`src/rtl/exec_decode_pkg.sv`:
```
// rtl/exec_decode_pkg.sv - shared opcode, ALU op and IR reset constants (ALU_EXT_OPS_EN adds mult/sll/srl)
package exec_decode_pkg;

  localparam logic [7:0] OP_LOADI = 8'h00;
  localparam logic [7:0] OP_MOV   = 8'h01;
  localparam logic [7:0] OP_ADD   = 8'h02;
  localparam logic [7:0] OP_SUB   = 8'h03;
  localparam logic [7:0] OP_AND   = 8'h04;
  localparam logic [7:0] OP_OR    = 8'h05;
  localparam logic [7:0] OP_J     = 8'h06;
  localparam logic [7:0] OP_BEQ   = 8'h07;
  localparam logic [7:0] OP_LWD   = 8'h08;
  localparam logic [7:0] OP_LWI   = 8'h09;
  localparam logic [7:0] OP_SWD   = 8'h0A;
  localparam logic [7:0] OP_SWI   = 8'h0B;
  localparam logic [7:0] OP_MULT  = 8'h0C;
  localparam logic [7:0] OP_SLL   = 8'h0D;
  localparam logic [7:0] OP_SRL   = 8'h0E;

  localparam logic [2:0] ALU_FWD  = 3'b000;
  localparam logic [2:0] ALU_ADD  = 3'b001;
  localparam logic [2:0] ALU_AND  = 3'b010;
  localparam logic [2:0] ALU_OR   = 3'b011;
  localparam logic [2:0] ALU_MULT = 3'b100;
  localparam logic [2:0] ALU_SLL  = 3'b101;
  localparam logic [2:0] ALU_SRL  = 3'b110;

  // Undefined opcode 0xFF so that a freshly reset unit issues no side effects.
  localparam logic [31:0] IR_RESET_VAL = 32'hFF00_0000;

  typedef struct packed {
    logic [2:0] alu_op;
    logic       write_enable;
    logic       twoscomp_sel;
    logic       immed_sel;
    logic       branch_en;
    logic       jump_en;
    logic       writemux_sel;
    logic       mem_write;
    logic       mem_read;
  } ctrl_t;

  localparam ctrl_t CTRL_NONE = '0;

endpackage

```
`src/rtl/exec_alu_core.sv`:
```
// rtl/exec_alu_core.sv - combinational 8-bit ALU (ALU_EXT_OPS_EN enables mult/sll/srl)
module exec_alu_core
  import exec_decode_pkg::*;
(
  input  logic [2:0] alu_op,
  input  logic [7:0] data1,
  input  logic [7:0] data2,
  output logic [7:0] result
);

`ifdef ALU_EXT_OPS_EN
  logic [15:0] product;
  assign product = {8'h00, data1} * {8'h00, data2};
`endif

  // Result select; shift amounts come from operand 2, which carries IR[7:0] for immediate ops.
  always_comb begin
    result = 8'h00;
    case (alu_op)
      ALU_FWD: result = data2;
      ALU_ADD: result = data1 + data2;
      ALU_AND: result = data1 & data2;
      ALU_OR:  result = data1 | data2;
`ifdef ALU_EXT_OPS_EN
      ALU_MULT: result = product[7:0];
      ALU_SLL:  result = data1 << data2[2:0];
      ALU_SRL:  result = data1 >> data2[2:0];
`endif
      default: result = 8'h00;
    endcase
  end

endmodule

```
`src/rtl/exec_decode_unit.sv`:
```
// rtl/exec_decode_unit.sv - instruction register, decoder, immediate mux and ALU (ALU_EXT_OPS_EN adds ops 0x0C-0x0E)
module exec_decode_unit
  import exec_decode_pkg::*;
(
  input  logic        CLK,
  input  logic        RESET,
  input  logic [31:0] INSTRUCTION,
  input  logic        BUSYWAIT,
  input  logic [7:0]  REGOUT1,
  input  logic [7:0]  OPERAND2,
  output logic [7:0]  ALURESULT,
  output logic        ZERO,
  output logic [2:0]  ALUOP,
  output logic        WRITEENABLE,
  output logic        TWOSCOMPMUX_SEL,
  output logic        IMMEDMUX_SEL,
  output logic        BRANCHENABLE,
  output logic        JUMPENABLE,
  output logic        WRITEMUX_SEL,
  output logic        WRITE,
  output logic        READ
);

  logic [31:0] ir_q;
  logic [31:0] ir_d;
  ctrl_t       ctrl;
  logic [7:0]  opcode;
  logic [7:0]  alu_op2;
  logic        unused_ir_fields;

  assign opcode           = ir_q[31:24];
  assign unused_ir_fields = ^ir_q[23:8];

  // Capture the next instruction unless memory is stalling the pipeline.
  always_comb begin
    ir_d = ir_q;
    if (!BUSYWAIT) begin
      ir_d = INSTRUCTION;
    end
  end

  // Instruction register; reset wins over both stall and capture.
  always_ff @(posedge CLK) begin
    if (!RESET) begin
      ir_q <= IR_RESET_VAL;
    end else begin
      ir_q <= ir_d;
    end
  end

  // Opcode decode; anything not listed leaves every control at zero.
  always_comb begin
    ctrl = CTRL_NONE;
    case (opcode)
      OP_LOADI: begin ctrl.alu_op = ALU_FWD; ctrl.write_enable = 1'b1; ctrl.immed_sel = 1'b1; end
      OP_MOV:   begin ctrl.alu_op = ALU_FWD; ctrl.write_enable = 1'b1; end
      OP_ADD:   begin ctrl.alu_op = ALU_ADD; ctrl.write_enable = 1'b1; end
      OP_SUB:   begin ctrl.alu_op = ALU_ADD; ctrl.write_enable = 1'b1; ctrl.twoscomp_sel = 1'b1; end
      OP_AND:   begin ctrl.alu_op = ALU_AND; ctrl.write_enable = 1'b1; end
      OP_OR:    begin ctrl.alu_op = ALU_OR;  ctrl.write_enable = 1'b1; end
      OP_J:     begin ctrl.jump_en = 1'b1; end
      OP_BEQ:   begin ctrl.alu_op = ALU_ADD; ctrl.twoscomp_sel = 1'b1; ctrl.branch_en = 1'b1; end
      OP_LWD: begin
        ctrl.alu_op       = ALU_FWD;
        ctrl.write_enable = 1'b1;
        ctrl.mem_read     = 1'b1;
        ctrl.writemux_sel = 1'b1;
      end
      OP_LWI: begin
        ctrl.alu_op       = ALU_FWD;
        ctrl.write_enable = 1'b1;
        ctrl.mem_read     = 1'b1;
        ctrl.writemux_sel = 1'b1;
        ctrl.immed_sel    = 1'b1;
      end
      OP_SWD:   begin ctrl.alu_op = ALU_FWD; ctrl.mem_write = 1'b1; end
      OP_SWI:   begin ctrl.alu_op = ALU_FWD; ctrl.mem_write = 1'b1; ctrl.immed_sel = 1'b1; end
`ifdef ALU_EXT_OPS_EN
      OP_MULT:  begin ctrl.alu_op = ALU_MULT; ctrl.write_enable = 1'b1; end
      OP_SLL:   begin ctrl.alu_op = ALU_SLL;  ctrl.write_enable = 1'b1; ctrl.immed_sel = 1'b1; end
      OP_SRL:   begin ctrl.alu_op = ALU_SRL;  ctrl.write_enable = 1'b1; ctrl.immed_sel = 1'b1; end
`endif
      default:  ctrl = CTRL_NONE;
    endcase
  end

  // Immediate mux feeding ALU operand 2.
  always_comb begin
    alu_op2 = OPERAND2;
    if (ctrl.immed_sel) begin
      alu_op2 = ir_q[7:0];
    end
  end

  exec_alu_core u_alu (
    .alu_op (ctrl.alu_op),
    .data1  (REGOUT1),
    .data2  (alu_op2),
    .result (ALURESULT)
  );

  assign ZERO            = (ALURESULT == 8'h00);
  assign ALUOP           = ctrl.alu_op;
  assign WRITEENABLE     = ctrl.write_enable;
  assign TWOSCOMPMUX_SEL = ctrl.twoscomp_sel;
  assign IMMEDMUX_SEL    = ctrl.immed_sel;
  assign BRANCHENABLE    = ctrl.branch_en;
  assign JUMPENABLE      = ctrl.jump_en;
  assign WRITEMUX_SEL    = ctrl.writemux_sel;
  assign WRITE           = ctrl.mem_write;
  assign READ            = ctrl.mem_read;

endmodule

```
`config.mk`:
```
export PLATFORM = asap7
export DESIGN_NAME = exec_decode_unit
export DESIGN_NICKNAME = d
export VERILOG_FILES = /design/src/rtl/exec_decode_pkg.sv /design/src/rtl/exec_alu_core.sv /design/src/rtl/exec_decode_unit.sv
export SDC_FILE = /design/constraint.sdc
export NUM_CORES = 1
export LEC_CHECK = 0
export BUFFER_PORTS_ARGS = -buffer_cell BUFx2_ASAP7_75t_R
export CORE_AREA = 1 1 9.5 8
export CORNER = BC
export DETAILED_ROUTE_END_ITERATION = 16
export DIE_AREA = 0 0 10.5 9
export PLACE_DENSITY = 0.77
export SYNTH_ARGS = -nofsm -noshare
export SYNTH_HDL_FRONTEND = slang
export SYNTH_SLANG_ARGS = --single-unit
export TNS_END_PERCENT = 30
```
`constraint.sdc`:
```
# times in ps, capacitances in fF
create_clock -name CLK -period 450 [get_ports CLK]
set_clock_uncertainty 20 [all_clocks]
set_input_delay 22.5 -clock CLK [delete_from_list [all_inputs] [get_ports CLK]]
set_output_delay 22.5 -clock CLK [all_outputs]
set_load 5 [all_outputs]
```
==> results of run 1 <==
==> area by class of cell <==
| cell class | count | share of cell area [%] |
|---|---|---|
| clock buffer | 4 | 0.975 |
| multi-input combinational | 171 | 53.6 |
| timing repair buffer | 109 | 24.2 |
| tie | 1 | 0.127 |
| inverter | 26 | 3.31 |
| tap | 50 | 4.24 |
| sequential | 16 | 13.6 |
==> layout by cell type (no fill, tap or decap), types with 2 or more instances in the layout <==
cell / instances
AOI21x1: 2
OR3x1: 15
MAJx2: 4
AO32x1: 3
INVx1: 26
AND5x2: 2
BUFx2: 90
OAI22x1: 2
OA211x2: 21
NAND2x1: 22
FAx1: 2
AND3x1: 8
AO211x2: 2
BUFx3: 21
NOR2x1: 13
OAI21x1: 5
AO21x1: 23
OR2x2: 2
DFFHQNx1: 16
AND2x2: 12
OA21x2: 12
OR4x1: 2
XOR2x2: 2
NOR3x1: 2
AO221x1: 2
==> layer usage <==
metal / wire [um] / vias up / GRT usage, %
M1: - / 1003 / -
M2: 231 / 1258 / 17.9
M3: 284 / 124 / 15.9
M4: 53 / 29 / 2.56
M5: 22 / 0 / 1.95
M6: 0 / 0 / 0
M7: 0 / - / 0
==> worst max path at each step <==
stage                      end
final                     ZERO
after global routing      ZERO
after CTS                 ZERO
after detailed placement  ZERO
after global placement    ZERO
after floorplan           ZERO
==> worst max-delay path: stages (launching register included) <==
cell	delay (ps)
DFFHQNx1	44
AND5x2	33
OAI21x1	14
BUFx3	19
NAND2x1	8
OA21x2	21
FAx1	23
FAx1	34
NOR2x1	11
OA211x2	27
AO21x1	17
MAJx2	23
OR2x6	21
MAJx2	19
OA211x2	22
AO221x1	25
AND5x2	20
BUFx6f	14
==> power by group through the flow <==
stage | combinational, uW | sequential, uW | clock (uW)
after detailed placement | 64.6 | 61.4 | 0
after CTS | 73.8 | 59.2 | 32.4
after floorplan | 52.5 | 61.4 | 0
after global routing | 78.6 | 59.5 | 33.7
final | 75.2 | 59.3 | 31.9
after global placement | 63.9 | 61.4 | 0
==> kinds of logic after synthesis <==
kind of cell               share of synthesized area [%]
AOI/OAI and AO/OA                                   33.9
xor gates and xnor gates                            1.84
adders and majority gates                           3.56
buffers and inverters                               12.0
DFF                                                 17.8
other                                              0.167
and+or+nand+nor                                     30.7
==> synth_stat cells <==
master     n  area (sq um)
INVx1     26          1.14
AO21x1    23          2.01
NAND2x1   22          1.92
OA211x2   21          2.45
DFFHQNx1  16          4.67
OR3x1     15          1.31
BUFx2     14          1.02
NOR2x1    13          1.14
AND2x2    12          1.05
OA21x2    12          1.22
AND3x1     8         0.700
OAI21x1    5         0.583
MAJx2      4         0.525
AO32x1     3         0.350
BUFx3      3         0.262
BUFx6f     3         0.437
OR2x2      3         0.262
AND5x2     2         0.583
AO211x2    2         0.467
AO221x1    2         0.292
AOI21x1    2         0.233
FAx1       2         0.408
NOR3x1     2         0.321
OAI22x1    2         0.292
OR4x1      2         0.204
XOR2x2     2         0.321
AND4x1     1         0.102
AND4x2     1         0.117
AND5x1     1         0.117
AO21x2     1         0.102
AOI211x1   1         0.175
AOI22x1    1         0.146
BUFx4f     1         0.117
BUFx8      1         0.175
OA221x2    1         0.233
OA222x2    1         0.175
OA22x2     1         0.146
OR2x4      1         0.117
OR3x2      1         0.102
TIELOx1    1        0.0437
XNOR2x2    1         0.160
==> stage by stage <==
step / utilization (%) / power (uW) / TNS (ps)
after floorplan: - / 114 / -6.80
after global placement: 53.7 / 125 / 0
after detailed placement: 53.7 / 126 / 0
after CTS: 60.1 / 165 / -38.6
after global routing: 60.5 / 172 / -80.0
final: 60.5 / 166 / -39.6
==> timing repair <==
| item | CTS | global route |
|---|---|---|
| setup buffers | 6 | 2 |
| pin swaps | 8 | 6 |
| setup endpoints to repair | 3 | 4 |
| gates resized for setup | 5 | 0 |
| hold buffers | 36 | 1 |
| hold endpoints to repair | 16 | 1 |
==> flow_summary.json, run 1 <==
{
  "fillers": 312,
  "dp_slack_ps": 3.31,
  "dpl.cell_count": 328,
  "viasPerCell": 6.40,
  "max_slew.worst_pin.slew_ps": 104,
  "grt_start_max_net_pins": 33,
  "power.share.clock_pct": 19.2,
  "grt_setup_unrepaired": "yes",
  "place_congestion": 0.537,
  "synth.cell_area_sq_um": 26.2,
  "vdd_drop_max_v": 0.00137,
  "tritoncts": "built",
  "die_y_um": 9,
  "setup_viol": 3,
  "drc": 0,
  "setup.worst_path.start": "ir_q[30]",
  "placed_area_sq_um": 30.6,
  "synth_cells": 236,
  "slew_viol_final": 0,
  "totalWireLength_um": 591,
  "cts.htree.levels": 1,
  "dr.pass1.iters": 3,
  "die_w_um": 10.5,
  "finalHoldViolations": 0,
  "switchingPower_uw": 55.9,
  "p_per_area_mw_per_mm2": 4840,
  "p_leak_uw": 0.0222,
  "die_area_sq_um": 94.5,
  "r2r_end": "ir_q[27]",
  "hold_end": "ir_q[3]",
  "final_layout_size_suffix_gt1_share_pct": 54.7,
  "violations": "setup timing",
  "syn_nets": 289,
  "cts.sinks": 16,
  "clkLatencyLatePin_ps": 33,
  "track_usage_pct": 7.92,
  "worst_ep_arrival_time_ps": 430,
  "fin_crit_ps": 473,
  "synth.distinct_cells": 41,
  "cp.required_ps": 408,
  "end_kind": "output pin",
  "cts_buffers": 3,
  "dr.first_iter.drc_count": 56,
  "initial_core_util_pct": 46.1,
  "power_frac_seq_pct": 35.6,
  "nets": 381,
  "maxSlewHeadroom_pct": 67.5,
  "syn2layout_area_growth_pct": 31.3,
  "route.vias.total": 2414,
  "cap_violations": 0,
  "seq_area_frac_synth_pct": 17.8,
  "fin_area_sq_um": 34.4,
  "r2r_start": "ir_q[27]",
  "top_register": "ir_q",
  "setup_ws_ps": -22.8,
  "hp-class": "in -> reg",
  "rows": 25,
  "grt_pass1_vias": 2271,
  "hold_slack_ps": 1.46,
  "final_cells": 377,
  "dp.final_hpwl_um": 435,
  "path_class": "reg -> out",
  "multi_input_area_sq_um": 18.4,
  "ff2ff_setup_slack_ps": 318,
  "clkTransAtPathRegs_ps": 22,
  "num_antenna_cells": 0,
  "largest_register_ffs": 16,
  "clockBufferDepth": 2,
  "p_sw_share_pct": 33.6,
  "status": "complete, but fails checks",
  "start_kind": "flop",
  "top_regs": "ir_q x16",
  "ys_ff_latch": 16,
  "ant_nets": 0,
  "min_delay_path_depth": 3,
  "p_int_uw": 111,
  "min_from": "INSTRUCTION[3]",
  "avgRoutedWirePerCell_um": 1.57,
  "period_share_pct": 105,
  "pwr-share-comb_pct": 45.2,
  "regArea_sq_um": 4.67,
  "grt_overflow_total": 0,
  "clock.fmax_ghz": 2.12,
  "syn_avg_cell_area_sq_um": 0.111,
  "num_io_pins": 71,
  "cp_max_fo": 5,
  "port_buffers": 53,
  "ys_warn_count": 1,
  "fp.coreArea_sq_um": 56.9,
  "grt_pass1_wl_um": 986,
  "cts_root_buf": "BUFx2",
  "worst-r2r-cell-count": 4
}
(Power assumes the default switching activity.)
==> inputs of run 2 (changes only) <==
--- a/config.mk
+++ b/config.mk
@@ -5,12 +5,13 @@
 export SDC_FILE = /design/constraint.sdc
 export NUM_CORES = 1
 export LEC_CHECK = 0
+export ABC_AREA = 1
 export BUFFER_PORTS_ARGS = -buffer_cell BUFx2_ASAP7_75t_R
-export CORE_AREA = 1 1 9.5 8
+export CORE_AREA = 1 1 9.7 8.2
 export CORNER = BC
 export DETAILED_ROUTE_END_ITERATION = 16
-export DIE_AREA = 0 0 10.5 9
-export PLACE_DENSITY = 0.77
+export DIE_AREA = 0 0 10.7 9.2
+export PLACE_DENSITY = 0.76
 export SYNTH_ARGS = -nofsm -noshare
 export SYNTH_HDL_FRONTEND = slang
 export SYNTH_SLANG_ARGS = --single-unit
==> flow_summary.json, run 2 <==
{
  "synth_most_common_cell": "INVx1",
  "finalHoldViolations": 0,
  "synth_area_leader_cell": "DFFHQNx1",
  "slew_viol_final": 0,
  "pwr-share-comb_pct": 42.7,
  "synth_top_area_share_pct": 17.1,
  "syn2layout_area_growth_pct": 27.0,
  "period_share_pct": 95.4,
  "power_uw": 160,
  "seq_area_frac_synth_pct": 17.1,
  "syn_nets": 306,
  "fin_tns_setup_ps": 0,
  "die_y_um": 9.20,
  "min_delay_path_depth": 3,
  "power_frac_seq_pct": 37.7,
  "min_from": "INSTRUCTION[7]",
  "die_area_sq_um": 98.4,
  "die_w_um": 10.7,
  "fp.coreArea_sq_um": 60.7,
  "tritoncts": "built",
  "maxSlewHeadroom_pct": 70.1,
  "status": "complete, no violations",
  "end_kind": "output pin",
  "nets": 385,
  "start_kind": "flop",
  "avgRoutedWirePerCell_um": 1.37,
  "p_leak_uw": 0.0191,
  "place_congestion": 0.513,
  "yosys-top-cells-count": "45 x INVx1, 30 x OAI21x1, 26 x NAND2x1, 25 x AOI21x1, 24 x NOR2x1",
  "rows": 26,
  "final_common_cell": "BUFx2",
  "port_buffers": 53,
  "final_cell_mix": "81 x BUFx2, 44 x INVx1, 30 x OAI21x1",
  "max_slew.worst_pin.slew_ps": 95.8,
  "power.share.clock_pct": 19.6,
  "p_int_uw": 101,
  "async_flop_share_pct": 0,
  "cts.htree.levels": 1,
  "synth.distinct_cells": 26,
  "p_sw_share_pct": 36.9,
  "grt_pass1_vias": 2266,
  "top_register": "ir_q",
  "clkTransAtPathRegs_ps": 21,
  "clock.fmax_ghz": 2.33,
  "grt_overflow_total": 0,
  "top_regs": "ir_q x16",
  "switchingPower_uw": 59.2,
  "clockBufferDepth": 2,
  "synth_cells": 253,
  "cap_violations": 0,
  "r2r_end": "ir_q[25]",
  "worst_ep_arrival_time_ps": 387,
  "r2r_start": "ir_q[25]",
  "cts_buffers": 3,
  "viasPerCell": 5.84,
  "grt_pass1_wl_um": 913,
  "synth.cell_area_sq_um": 27.2,
  "cts.sinks": 16,
  "dr.first_iter.drc_count": 20,
  "dr.pass1.iters": 4,
  "num_io_pins": 71,
  "setup.worst_path.start": "ir_q[24]",
  "setup_viol": 0,
  "cts_root_buf": "BUFx2",
  "syn_avg_cell_area_sq_um": 0.108,
  "hold_end": "ir_q[7]",
  "synth.area.top_cells": "DFFHQNx1 17%, OAI21x1 13%, AOI21x1 11%",
  "largest_register_ffs": 16,
  "grt_start_max_net_pins": 19,
  "dp.final_hpwl_um": 456,
  "cp_max_fo": 12,
  "ff2ff_setup_slack_ps": 315,
  "ys_ff_latch": 16,
  "totalWireLength_um": 525,
  "postLayoutCoreUtil_pct": 57.0,
  "cp.required_ps": 408,
  "hp-class": "in -> reg",
  "vdd_drop_max_v": 0.00104,
  "drc": 0,
  "ant_nets": 0,
  "final_layout_size_suffix_gt1_share_pct": 36.3,
  "initial_core_util_pct": 44.9,
  "clkLatencyLatePin_ps": 32,
  "num_antenna_cells": 0,
  "ys_warn_count": 1,
  "fin_crit_ps": 429,
  "route.vias.total": 2237,
  "path_class": "reg -> out",
  "grt_setup_unrepaired": "no",
  "worst-r2r-cell-count": 3,
  "p_per_area_mw_per_mm2": 4630,
  "ys.flop_type": "DFFHQNx1",
  "track_usage_pct": 6.89
}
[run 2: changes by cell type in the layout (fill, tap and decap cells not counted), moves of 15 or more]
| cell | delta |
|---|---|
| BUFx3 | -16 |
| OA211x2 | -18 |
| INVx1 | +18 |
| AOI21x1 | +23 |
| OR3x1 | -15 |
| OAI21x1 | +25 |
[run 2: power by group through the flow]
stage	Sequential (uW)	Clock, uW	Combinational [uW]
2_1_floorplan	62.0	0	50.3
3_3_place_gp	62.3	0	62.3
3_5_place_dp	62.4	0	63.2
4_1_cts	60.5	31.6	68.1
5_1_grt	60.8	32.9	71.7
6_report	60.5	31.3	68.5
[run 2: metal layers]
layer  GRT usage, %  share of wire (%)  routed length [um]
M3             13.3                 47                 248
M2             15.6                 40                 208
M4             2.13                8.4                  44
M6                0                  0                   0
M5             2.37                4.4                  23
M7                0                  0                   0
[run 2: stage by stage]
stage	setup slack (ps)	hold WS (ps)	cells	instance area, sq um
floorplan	35.8	5.46	253	27.2
global placement	41.6	16.9	353	32.3
detailed placement	38.3	17.3	353	32.3
CTS	0.896	0.394	382	34.4
global route	0.862	0.343	383	34.6
finish	20.7	0.713	383	34.6
[run 2: worst max-delay path by stage]
stage	endpoint	slack (ps)	cells after the start
2_1_floorplan	ZERO	36	15
3_3_place_gp	ZERO	42	17
3_5_place_dp	ZERO	38	17
4_1_cts	ZERO	0.9	17
5_1_grt	ZERO	0.9	17
6_report	ZERO	21	17
[run 2: cells by family after synthesis]
kind of cell / Yosys count / share of synthesized area [%]
AOI/OAI and AO/OA: 94 / 37.9
and+or+nand+nor: 83 / 32.1
buffers and inverters: 55 / 10.0
DFF: 16 / 17.1
xor gates and xnor gates: 2 / 1.18
adders and majority gates: 2 / 1.50
other: 1 / 0.161
[run 2: final cells by class]
class / count / area [sq um]
clock buffer: 4 / 0.335
fill: 339 / 26.1
multi-input combinational: 181 / 19.9
inverter: 46 / 2.04
tap: 52 / 1.52
sequential: 16 / 4.67
timing repair buffer: 83 / 6.12
tie: 1 / 0.0437
[run 2: worst max-delay path: stages (launching register included)]
cell and delay, ps:
DFFHQNx1 53, INVx2 19, OAI21x1 13, NAND2x2 12
BUFx3 28, OAI21x1 15, OAI21x1 15, INVx1 14
FAx1 29, FAx1 49, AND2x2 20, AOI21x1 12
NOR3x1 11, NAND2x1 11, NOR2x1 9, NAND2x1 11
NOR3x1 9, BUFx2 21
[run 2: repair_timing]
| action | in CTS | in global routing |
|---|---|---|
| hold buffers | 25 | 0 |
| setup buffers | 0 | 1 |
| setup endpoints to repair | 0 | 1 |
| hold endpoints to repair | 16 | 0 |
| resized for setup | 0 | 2 |
